[src/rtl/mips_pkg.sv]
// Shared MIPS execute-stage definitions used by the right-shift sequencer.
package mips_pkg;

    localparam int WIDTH   = 32;
    localparam int SHAMT_W = 5;

    typedef enum logic [1:0] {
        IDLE  = 2'd0,
        SHIFT = 2'd1,
        DONE  = 2'd2
    } shift_state_t;

    // R-type funct codes for the right shifts; SRA/SRAV select sign fill.
    localparam logic [5:0] FUNCT_SRL  = 6'h02;
    localparam logic [5:0] FUNCT_SRA  = 6'h03;
    localparam logic [5:0] FUNCT_SRLV = 6'h06;
    localparam logic [5:0] FUNCT_SRAV = 6'h07;

    function automatic logic funct_is_arith(input logic [5:0] funct);
        return (funct == FUNCT_SRA) || (funct == FUNCT_SRAV);
    endfunction

endpackage

[src/rtl/shift_der_step.sv]
// Combinational right shift by k (0..STEP) with a single replicated fill bit.
module shift_der_step
    import mips_pkg::*;
#(
    parameter int WIDTH = mips_pkg::WIDTH,
    parameter int STEP  = 4,
    parameter int K_W   = $clog2(STEP + 1)
) (
    input  logic [WIDTH-1:0] data,
    input  logic [K_W-1:0]   k,
    input  logic             fill,
    output logic [WIDTH-1:0] result
);

    logic [WIDTH-1:0] fill_mask;

    // Vacated top k bits are forced to the fill value through a mask.
    always_comb begin
        fill_mask = fill ? ~({WIDTH{1'b1}} >> k) : '0;
        result    = (data >> k) | fill_mask;
    end

endmodule

[src/rtl/shift_der_seq.sv]
// Multi-cycle SRL/SRA/SRLV/SRAV unit: shifts up to STEP bits per cycle
// and holds busy high so control can stall the pipeline meanwhile.
module shift_der_seq
    import mips_pkg::*;
#(
    parameter int WIDTH   = mips_pkg::WIDTH,
    parameter int STEP    = 4,
    parameter int SHAMT_W = mips_pkg::SHAMT_W
) (
    input  logic               clk,
    input  logic               rst_n,
    input  logic               start,
    input  logic [WIDTH-1:0]   data_in,
    input  logic [SHAMT_W-1:0] shamt,
    input  logic               arith,
    output logic               ready,
    output logic               busy,
    output logic               done,
    output logic [WIDTH-1:0]   data_out
);

    localparam int K_W = $clog2(STEP + 1);
    localparam logic [SHAMT_W-1:0] STEP_REM = SHAMT_W'(STEP);
    localparam logic [K_W-1:0]     STEP_K   = K_W'(STEP);

    shift_state_t       state;
    logic [WIDTH-1:0]   acc;
    logic [WIDTH-1:0]   shifted;
    logic [SHAMT_W-1:0] rem;
    logic [SHAMT_W-1:0] rem_next;
    logic [K_W-1:0]     k;
    logic               arith_q;
    logic               sign_q;

    // Step size is STEP until the remainder is smaller, so rem never underflows.
    always_comb begin
        k        = (rem > STEP_REM) ? STEP_K : rem[K_W-1:0];
        rem_next = rem - SHAMT_W'(k);
    end

    shift_der_step #(
        .WIDTH (WIDTH),
        .STEP  (STEP),
        .K_W   (K_W)
    ) u_step (
        .data   (acc),
        .k      (k),
        .fill   (arith_q & sign_q),
        .result (shifted)
    );

    // Sequencer: capture in IDLE, shift in SHIFT, publish result on entry to DONE.
    always_ff @(posedge clk or negedge rst_n) begin
        if (!rst_n) begin
            state    <= IDLE;
            acc      <= '0;
            rem      <= '0;
            arith_q  <= 1'b0;
            sign_q   <= 1'b0;
            data_out <= '0;
        end else begin
            case (state)
                IDLE: begin
                    if (start) begin
                        acc     <= data_in;
                        rem     <= shamt;
                        arith_q <= arith;
                        sign_q  <= data_in[WIDTH-1];
                        if (shamt == '0) begin
                            data_out <= data_in;
                            state    <= DONE;
                        end else begin
                            state <= SHIFT;
                        end
                    end
                end
                SHIFT: begin
                    acc <= shifted;
                    rem <= rem_next;
                    if (rem_next == '0) begin
                        data_out <= shifted;
                        state    <= DONE;
                    end
                end
                DONE: begin
                    state <= IDLE;
                end
                default: begin
                    state <= IDLE;
                end
            endcase
        end
    end

    assign ready = (state == IDLE);
    assign busy  = (state == SHIFT);
    assign done  = (state == DONE);

endmodule
[config.mk]
export PLATFORM = ihp-sg13g2
export DESIGN_NAME = shift_der_seq
export DESIGN_NICKNAME = d
export VERILOG_FILES = /design/src/rtl/mips_pkg.sv /design/src/rtl/shift_der_step.sv /design/src/rtl/shift_der_seq.sv
export SDC_FILE = /design/constraint.sdc
export NUM_CORES = 1
export LEC_CHECK = 0
export BUFFER_PORTS_ARGS = -buffer_cell sg13g2_buf_2
export CAP_MARGIN = 20
export CORE_MARGIN = 20
export CORE_UTILIZATION = 23
export DETAILED_ROUTE_END_ITERATION = 12
export PLACE_DENSITY_LB_ADDON = 0.08
export REMOVE_ABC_BUFFERS = 1
export SYNTH_ARGS = -nofsm -noshare
export SYNTH_HDL_FRONTEND = slang
export SYNTH_SLANG_ARGS = --single-unit
[constraint.sdc]
create_clock -name clk -period 1.1 [get_ports clk]
set_input_delay 0.11 -clock clk [delete_from_list [all_inputs] [get_ports clk]]
set_output_delay 0.11 -clock clk [all_outputs]
set_load 0.01 [all_outputs]
==> results of run 1 <==
[what timing repair did]
action                                 4_1_cts  5_1_grt
setup endpoints to repair                   66       67
endpoints found under the hold margin        1        0
pin swaps                                   61       48
hold buffers                                 1        0
resized for setup                          142       54
setup buffers                               22       11
[worst max path at each step]
stage	startpoint	end	slack, ps	cells past startpoint
detailed placement	rem[0]$_DFFE_PN0P_	data_out[19]$_DFFE_PN0P_	-150	8
global placement	rem[0]$_DFFE_PN0P_	data_out[9]$_DFFE_PN0P_	-150	8
finish	rem[2]$_DFFE_PN0P_	data_out[9]$_DFFE_PN0P_	-120	8
floorplan	state[0]$_DFFE_PN0P_	data_out[20]$_DFFE_PN0P_	-960	5
global route	rem[2]$_DFFE_PN0P_	data_out[9]$_DFFE_PN0P_	-160	8
CTS	rem[0]$_DFFE_PN0P_	data_out[20]$_DFFE_PN0P_	-100	8
[kinds of logic (layout without fill, tap and decap cells)]
logic type	count (synthesis)	in the layout
muxes	90	90
and+or+nand+nor	150	150
buffers and inverters	58	262
DFF	73	73
AOI/OAI and AO/OA	99	99
[flip-flops by register name, summed over array words and instances, names as in the netlist]
name	count
acc	32
arith_q	1
state	2
sign_q	1
rem	5
data_out	32
[cell usage in the layout (no fill, tap or decap), drive strengths merged]
cell type	netlist	layout
inv	13	20
or2	3	3
a21oi	9	9
nor2b	2	2
dfrbpq	73	73
nand2	14	14
a22oi	10	10
and2	3	3
nor4	26	26
a221oi	4	4
a21o	24	24
dlygate4sd3	0	1
or3	1	1
buf	45	241
nand2b	4	4
nor2	38	38
nand3	4	4
o21ai	52	52
mux2	90	90
nor3	53	53
or4	1	1
and3	1	1
[per-stage QoR]
| step | utilization (%) | area (sq um) | hold slack, ps |
|---|---|---|---|
| finish | 35.4 | 12500 | 28.7 |
| global route | 35.4 | 12500 | 7.31 |
| floorplan | - | 7720 | 207 |
| detailed placement | 28.1 | 9930 | 276 |
| CTS | 34.1 | 12100 | 14.4 |
| global placement | 28.1 | 9930 | 279 |
[metal layers]
layer   global-route usage, %  up-vias  share of wire, %
Metal1                      -     2171                 -
Metal2                   13.5     1951                54
Metal3                   9.17       69                45
Metal4                      0        4              0.95
Metal5                      0        -             0.067
[worst register-to-register path: stages, from the launching register on]
cell      delay, ps
dfrbpq_2        200
or3_2           220
buf_8           100
buf_16           80
buf_1            80
nor3_2          110
nor4_2           70
a21o_1          130
mux2_1          110
[layout make-up]
type / instances / area (sq um) / share of cell area [%]
clock buffers: 17 / 749 / 6.00
repair buffers: 225 / 3280 / 26.2
flip-flops and latches: 73 / 3590 / 28.7
multi-input cells: 339 / 4770 / 38.2
inverters: 13 / 78.0 / 0.624
clock inverters: 7 / 38.1 / 0.305
[report_power, final]
| group | total [mW] | switching (mW) | internal, mW |
|---|---|---|---|
| Clock | 3.17 | 0.979 | 2.19 |
| Combinational | 10.5 | 4.28 | 6.20 |
| Sequential | 6.49 | 0.932 | 5.56 |
| Total | 20.2 | 6.19 | 14.0 |
==> impl_metrics.tcl, run 1 <==
set metrics [dict create \
    status "finished with violations" \
    violations "max-fanout violations, negative setup slack" \
    finalWorstSetupSlack_ps -122 \
    ir_worst_vdd_v 0.0192 \
    syn_to_final_growth_pct 49.0 \
    powerDensity_nw_per_um2 1610 \
    drive_above_1_share_pct 44.5 \
    diodes 0 \
    finalCritPeriodShare_pct 111 \
    antenna_found_initial 0 \
    ys_seq_elements 73 \
    io_buffer_count 75 \
    crit-reg2reg-capture "data_out[9]$_DFFE_PN0P_" \
    synthTopCellsByArea "dfrbpq_1 43%, mux2_1 18%, nor3_1 5.6%" \
    r2r-start "rem[2]$_DFFE_PN0P_" \
    die_y_microns 231 \
    h-tree-depth 4 \
    gp_congestion 0.498 \
    hp-start "data_in[31]" \
    grt_pass1_vias 4550 \
    drt-initial-drc-count 192 \
    clock-root-buffer "buf_8" \
    overflow 0 \
    syn_area_sq_um 8390 \
    grt_pass1_wl_mm 33.3 \
    min_to "sign_q$_DFFE_PN0P_" \
    arrival_ps 1400 \
    die-area_sq_um 53300 \
    synth_most_common_cell "mux2_1" \
    grt_usage_pct 5.55 \
    slowest_stage "or3_2" \
    avgSynthCellArea_sq_um 17.8 \
    wl_metal3_mm 9.97 \
    fmax_ghz 0.819 \
    crit_path_end_kind "flop" \
    cpPeakStageDelay_ps 220 \
    clk-insertion-delay-late_ps 300 \
    power.total_mw 20.2 \
    syn_inst 470 \
    min_path_type "primary input to flop" \
    synth_compound_area_share_pct 12.2 \
    synth_cell_types 32 \
    tightest_slew_ps 260 \
    hold_viol_final 0 \
    cp.required_ps 1280 \
    setup_tns_ps -4070 \
    muxShareOfSynthArea_pct 19.6 \
    clockBufferDepth 2 \
    synth_area_leader_cell "dfrbpq_1" \
    slew_headroom_pct 89.6 \
    ios 76 \
    final_nets 710 \
    n_fill_cell 2243 \
    worst-path-max-fanout 8 \
    hpwlAfterDp_mm 16.7 \
    min_path_cells 2 \
    vias_per_cell 6.22 \
    setup_viol 64 \
    leakage_nw 1530 \
    post_drt_wl_per_cell_microns 33.2 \
    start_util_pct 23.8 \
    die_w_microns 231 \
    cp.buffers_inverters 3 \
    routed-wl-metal4_microns 213 \
    ys.flop_type "dfrbpq_1" \
    cts_tree "built" \
    path_delay_family "simple AND/OR/NAND/NOR gates" \
    drt-pass1-iter-count 5 \
    synth_xor_area_share_pct 0 \
    synth_top_cell_area_share_pct 42.6 \
    finalNonFillerCells 674 \
    synth_comb_area_leader "multiplexers" \
    fin_worst_skew_ps 3.80 \
    wirelength_mm 22.4 \
    crit_path_start_kind "flop" \
    cap_violations 0 \
    synth-seq-area-share_pct 42.6 \
    yosys.area_share.simple_pct 16.6 \
    cp_cell_sequence "or3_2, buf_8, buf_16, buf_1, nor3_2, nor4_2, a21o_1, mux2_1" \
    ys_warn_count 1 \
    num_rows 49 \
    final_antenna_net_count 0 \
    rsz0062_at_grt "yes" \
    r2r_cells 8 \
    core_area_sq_um 35300 \
    place_ws_ps -152 \
    min_period_ps 1220 \
    drt-metal2-wl_mm 12.2 \
    tap_cells 0 \
    rrSetupSlack_ps -120 \
    cts_buffers 17 \
    cts.sinks 73 \
    critical_path_class "flop to flop" \
    dp.cells 623 \
    ys_top_cells_by_count "85 x mux2_1, 73 x dfrbpq_1, 52 x nor3_1, 52 x o21ai_1, 38 x nor2_1" \
    slew_viol_final 0 \
    grt_max_degree 17 \
    drc 0 \
    num_vias 4195 \
    drv_fanout 1 \
    path_clk_slew_ps 30 \
]
Note: power is estimated with default switching activity, not from simulation.
==> inputs of run 2 (changes only) <==
- CORE_ASPECT_RATIO: default -> 2
==> run 2 against run 1 <==
  * The flow still finishes with violations (max-fanout violations, negative setup slack)
  * Sequential power down 1%
  * Via count up 2.4%
  * Cell area down 1.3%
  * Hold slack better by 7.0 ps
  * Utilization down 0.74 points
  * Clock-buffer cell count unchanged
  * Die area up 1.7%
  * Routed wire length up 3.8%
  * Critical path depth unchanged
  * Critical endpoint is now acc[19]$_DFFE_PN0P_
==> impl_metrics.tcl, run 2 (synthesized netlist as in run 1, its figures left out) <==
set metrics [dict create \
    status "finished with violations" \
    violations "max-fanout violations, negative setup slack" \
    grt_max_degree 17 \
    path_delay_family "simple AND/OR/NAND/NOR gates" \
    drc 0 \
    top_regs "acc: 32 flops, data_out: 32 flops, rem: 5 flops" \
    gp_congestion 0.494 \
    io_buffer_count 75 \
    cpPeakStageDelay_ps 200 \
    arrival_ps 1410 \
    r2r-start "rem[2]$_DFFE_PN0P_" \
    min_path_type "primary input to flop" \
    power.total_mw 20.0 \
    cp_cell_sequence "or3_1, buf_8, buf_16, buf_16, nor3_2, nor4_2, a21o_1, mux2_2" \
    cpMostUsedCell "buf_16" \
    dp.cells 635 \
    finalCritPeriodShare_pct 111 \
    leakage_nw 1550 \
    ir_worst_vdd_v 0.0287 \
    finalNonFillerCells 683 \
    drv_fanout 1 \
    tightest_slew_ps 204 \
    syn_to_final_growth_pct 47.1 \
    path_clk_slew_ps 30 \
    die-area_sq_um 54300 \
    cts.sinks 73 \
    crit_path_end_kind "flop" \
    rrSetupSlack_ps -120 \
    clockBufferDepth 2 \
    crit_path_start_kind "flop" \
    final_antenna_net_count 0 \
    vias_per_cell 6.29 \
    num_vias 4294 \
    ios 76 \
    final_nets 719 \
    die_y_microns 310 \
    die_w_microns 175 \
    final_common_cell "buf_2" \
    grt_usage_pct 5.84 \
    tap_cells 0 \
    wirelength_mm 23.2 \
    overflow 0 \
    drt-pass1-iter-count 4 \
    num_rows 70 \
    slew_viol_final 0 \
    core_area_sq_um 35600 \
    setup_viol 61 \
    fmax_ghz 0.819 \
    finalWorstSetupSlack_ps -121 \
    cts_tree "built" \
    final_cell_mix "105 x buf_2, 85 x mux2_1, 68 x dfrbpq_1" \
    cp.buffers_inverters 3 \
    fin_worst_skew_ps 9.87 \
    antenna_found_initial 0 \
    cts_buffers 17 \
    diodes 0 \
    h-tree-depth 4 \
    clock-root-buffer "buf_8" \
    hold_viol_final 0 \
    hp-start "shamt[4]" \
    slowest_stage "or3_1" \
    n_fill_cell 2312 \
    crit_start "rem[2]$_DFFE_PN0P_" \
    cp.required_ps 1290 \
    whs_ps 35.8 \
    drt-initial-drc-count 244 \
    powerDensity_nw_per_um2 1620 \
    cap_violations 0 \
    min_period_ps 1220 \
    rsz0062_at_grt "yes" \
    worst-path-max-fanout 8 \
    grt_pass1_wl_mm 34.2 \
    place_ws_ps -236 \
    drive_above_1_share_pct 43.3 \
    hpwlAfterDp_mm 17.5 \
    post_drt_wl_per_cell_microns 34.0 \
    slew_headroom_pct 91.9 \
    start_util_pct 23.6 \
    critical_path_class "flop to flop" \
    final_util_pct 34.7 \
    clk-insertion-delay-late_ps 310 \
    grt_pass1_vias 4489 \
]
## run 2: cell types whose count changed in the layout (fill, tap and decap cells not counted), sizes merged
cell,previous run,this run
buf,241,249
dlygate4sd3,1,2
## run 2: worst reg2reg max path: stages, from the launching register on
cell	delay, ps
dfrbpq_2	190
or3_1	200
buf_8	110
buf_16	80
buf_16	80
nor3_2	120
nor4_2	70
a21o_1	130
mux2_2	130
## run 2: final cells by class
cell class | count | area, sq um | area share [%]
clock buffer | 17 | 749 | 6.08
multi-input combinational | 339 | 4680 | 37.9
clock inverter | 7 | 38.1 | 0.309
timing repair buffer | 234 | 3200 | 26.0
inverter | 13 | 79.8 | 0.647
sequential | 73 | 3590 | 29.1
## run 2: worst paths after layout
kind / end / cells after the start
max: acc[19]$_DFFE_PN0P_ / 8
min: rem[4]$_DFFE_PN0P_ / 3
max reg2reg: acc[19]$_DFFE_PN0P_ / 8
min reg2reg: data_out[0]$_DFFE_PN0P_ / 2
max in group asynchronous: acc[22]$_DFFE_PN0P_ / 3
min in group asynchronous: state[0]$_DFFE_PN0P_ / 1
## run 2: layer usage
metal	global-route usage [%]	routed length [microns]	share of wire, %
Metal3	7.78	8900	38
Metal2	16.6	13900	60
Metal5	0	0	0
Metal4	0	461	2.0
## run 2: what timing repair did
item	4_1_cts	5_1_grt
hold buffers	2	0
setup buffers	19	12
endpoints found under the hold margin	2	0
pin swaps	59	26
endpoints found under the setup margin	64	67
gates resized for setup	139	30
## run 2: report_power, final
group          switching [mW]  internal, mW  total (mW)
combinational            4.35          5.98        10.3
clock                    1.01          2.20        3.21
sequential              0.855          5.56        6.41
## run 2: metrics by stage
step | setup TNS (ps) | instance area (sq um)
after global routing | -7430 | 12300
final | -3760 | 12300
after global placement | -7450 | 10100
after floorplan | -54390 | 7720
after detailed placement | -7810 | 10100
after CTS | -3560 | 12100
==> inputs of run 3 (changes only) <==
- REMOVE_ABC_BUFFERS: 1 -> default
==> run 3 against run 2 <==
  * The run still ends with max-fanout violations, negative setup slack unresolved
  * Setup slack better by 4.0 ps
  * Sequential share of layout area down 0.26 points
  * Register-to-register slack about the same
  * Fmax up 0.33%
==> impl_metrics.tcl, run 3 (synthesized netlist as in run 1, its figures left out) <==
set metrics [dict create \
    p_switching_mw 6.21 \
    finalWorstSetupSlack_ps -117 \
    fmax_ghz 0.822 \
    path_delay_family "simple AND/OR/NAND/NOR gates" \
    die_y_microns 310 \
    top_regs "acc: 32 flops, data_out: 32 flops, rem: 5 flops" \
    violations "max-fanout violations, negative setup slack" \
    h-tree-depth 4 \
    drt-initial-drc-count 222 \
    finalNonFillerCells 704 \
    hpwlAfterDp_mm 17.7 \
    cpMostUsedCell "buf_8" \
    cp.required_ps 1290 \
    final_nets 732 \
    p_sw_share_pct 31.1 \
    cts_tree "built" \
    rsz0062_at_grt "yes" \
    grt_usage_pct 5.85 \
    vias_per_cell 6.12 \
    final_antenna_net_count 0 \
    wirelength_mm 23.1 \
    pwr-share-seq_pct 32.4 \
    cts.sinks 73 \
    drt-metal2-wl_mm 13.5 \
    ios 76 \
    critical_path_class "flop to flop" \
    drv_fanout 1 \
    clock_power_share_pct 16.5 \
    cpPeakStageDelay_ps 210 \
    num_vias 4311 \
    num_rows 70 \
    dp.cells 642 \
    min_to "rem[4]$_DFFE_PN0P_" \
    start_util_pct 23.6 \
    tightest_slew_ps 232 \
    min_path_type "primary input to flop" \
    min_period_ps 1220 \
    final_common_cell "buf_2" \
    cap_violations 0 \
    clockBufferDepth 2 \
    post_drt_wl_per_cell_microns 32.8 \
    clock-root-buffer "buf_8" \
    slew_viol_final 0 \
    drive_above_1_share_pct 41.5 \
    antenna_found_initial 0 \
    die-area_sq_um 54300 \
    hp-start "shamt[4]" \
    arrival_ps 1400 \
    crit_path_end_kind "flop" \
    hold_viol_final 0 \
    synthesis.nets 511 \
    min_path_cells 3 \
    crit_path_start_kind "flop" \
    setup_viol 64 \
    worst-path-max-fanout 5 \
    crit-reg2reg-capture "acc[23]$_DFFE_PN0P_" \
    diodes 0 \
    slew_headroom_pct 90.7 \
    io_buffer_count 75 \
    core_area_sq_um 35600 \
    grt_max_degree 17 \
    status "finished with violations" \
    overflow 0 \
    tap_cells 0 \
    die_w_microns 175 \
    rrSetupSlack_ps -120 \
    cp.buffers_inverters 3 \
    grt_pass1_wl_mm 34.6 \
    pwr-share-comb_pct 51.1 \
    drc 0 \
    cp_cell_sequence "or3_1, buf_8, buf_1, buf_8, nor3_2, nor4_2, a21o_1, mux2_2" \
    powerDensity_nw_per_um2 1600 \
    grt_pass1_vias 4663 \
    r2r-start "rem[3]$_DFFE_PN0P_" \
    final_cell_mix "100 x buf_2, 94 x buf_1, 85 x mux2_1" \
    internal_power_mw 13.7 \
    clk-insertion-delay-late_ps 310 \
    r2r_cells 8 \
    leakage_nw 1540 \
    gp_congestion 0.491 \
    setup_tns_ps -4520 \
    slowest_stage "or3_1" \
    path_clk_slew_ps 30 \
    fin_worst_skew_ps 11.2 \
    ir_worst_vdd_v 0.0266 \
    drt-pass1-iter-count 4 \
    wl_metal3_mm 9.06 \
    cts_buffers 17 \
    finalCritPeriodShare_pct 111 \
    routed-wl-metal4_microns 526 \
    syn_to_final_growth_pct 48.4 \
]
[run 3: cell types whose count changed in the layout (fill, tap and decap cells not counted), sizes merged]
cell | previous run | this run
buf | 249 | 270
[run 3: power by group through the flow]
stage                     sequential, mW  clock (mW)  combinational (mW)
after floorplan                     6.26           0                5.31
after global placement              6.46           0                8.29
after detailed placement            6.45           0                8.28
after CTS                           6.49        3.36                9.92
after global routing                6.64        3.47                11.0
final                               6.45        3.29                10.2
[run 3: timing repair]
item | 4_1_cts | 5_1_grt
cloned | 0 | 0
setup endpoints to repair | 65 | 67
endpoints found under the hold margin | 2 | 0
hold buffers | 2 | 0
setup buffers | 24 | 13
gates resized for setup | 142 | 19
pin swaps | 65 | 39
[run 3: through the flow]
step	power [mW]	cell area (sq um)	hold slack [ps]	worst slack, ps	utilization [%]
after floorplan	11.6	8550	207	-35.1	-
after CTS	19.8	12200	41.0	-88.5	34.3
after detailed placement	14.7	10200	276	-524	28.6
after global placement	14.7	10100	277	-208	28.5
after global routing	21.1	12400	32.3	-184	35.0
final	19.9	12400	57.7	-117	35.0
[run 3: worst max-delay path by stage]
stage	from	end	slack [ps]	cells past startpoint
6_report	rem[3]$_DFFE_PN0P_	acc[23]$_DFFE_PN0P_	-120	8
4_1_cts	rem[3]$_DFFE_PN0P_	acc[26]$_DFFE_PN0P_	-90	8
3_5_place_dp	rem[3]$_DFFE_PN0P_	data_out[26]$_DFFE_PN0P_	-520	10
5_1_grt	rem[3]$_DFFE_PN0P_	acc[23]$_DFFE_PN0P_	-180	8
3_3_place_gp	rem[0]$_DFFE_PN0P_	data_out[13]$_DFFE_PN0P_	-210	7
2_1_floorplan	rem[4]$_DFFE_PN0P_	acc[4]$_DFFE_PN0P_	-40	7
[run 3: cell type report]
cell class | instances | area (sq um)
clock buffer | 25 | 807
sequential | 73 | 3590
clock inverter | 7 | 38.1
fill | 2330 | 23100
inverter | 13 | 78.0
multi-input combinational | 339 | 4730
timing repair buffer | 247 | 3210
[run 3: tightest hold or removal path, stage by stage]
cell     delay, ps
buf_2           60
a22oi_1         70
o21ai_1         80
[run 3: routing by layer]
| layer | up-vias | global-route usage [%] | share of wire, % |
|---|---|---|---|
| Metal2 | 2015 | 15.9 | 58 |
| Metal3 | 70 | 8.22 | 39 |
| Metal5 | - | 0 | 0 |
| Metal1 | 2226 | - | - |
| Metal4 | 0 | 0.123 | 2.3 |
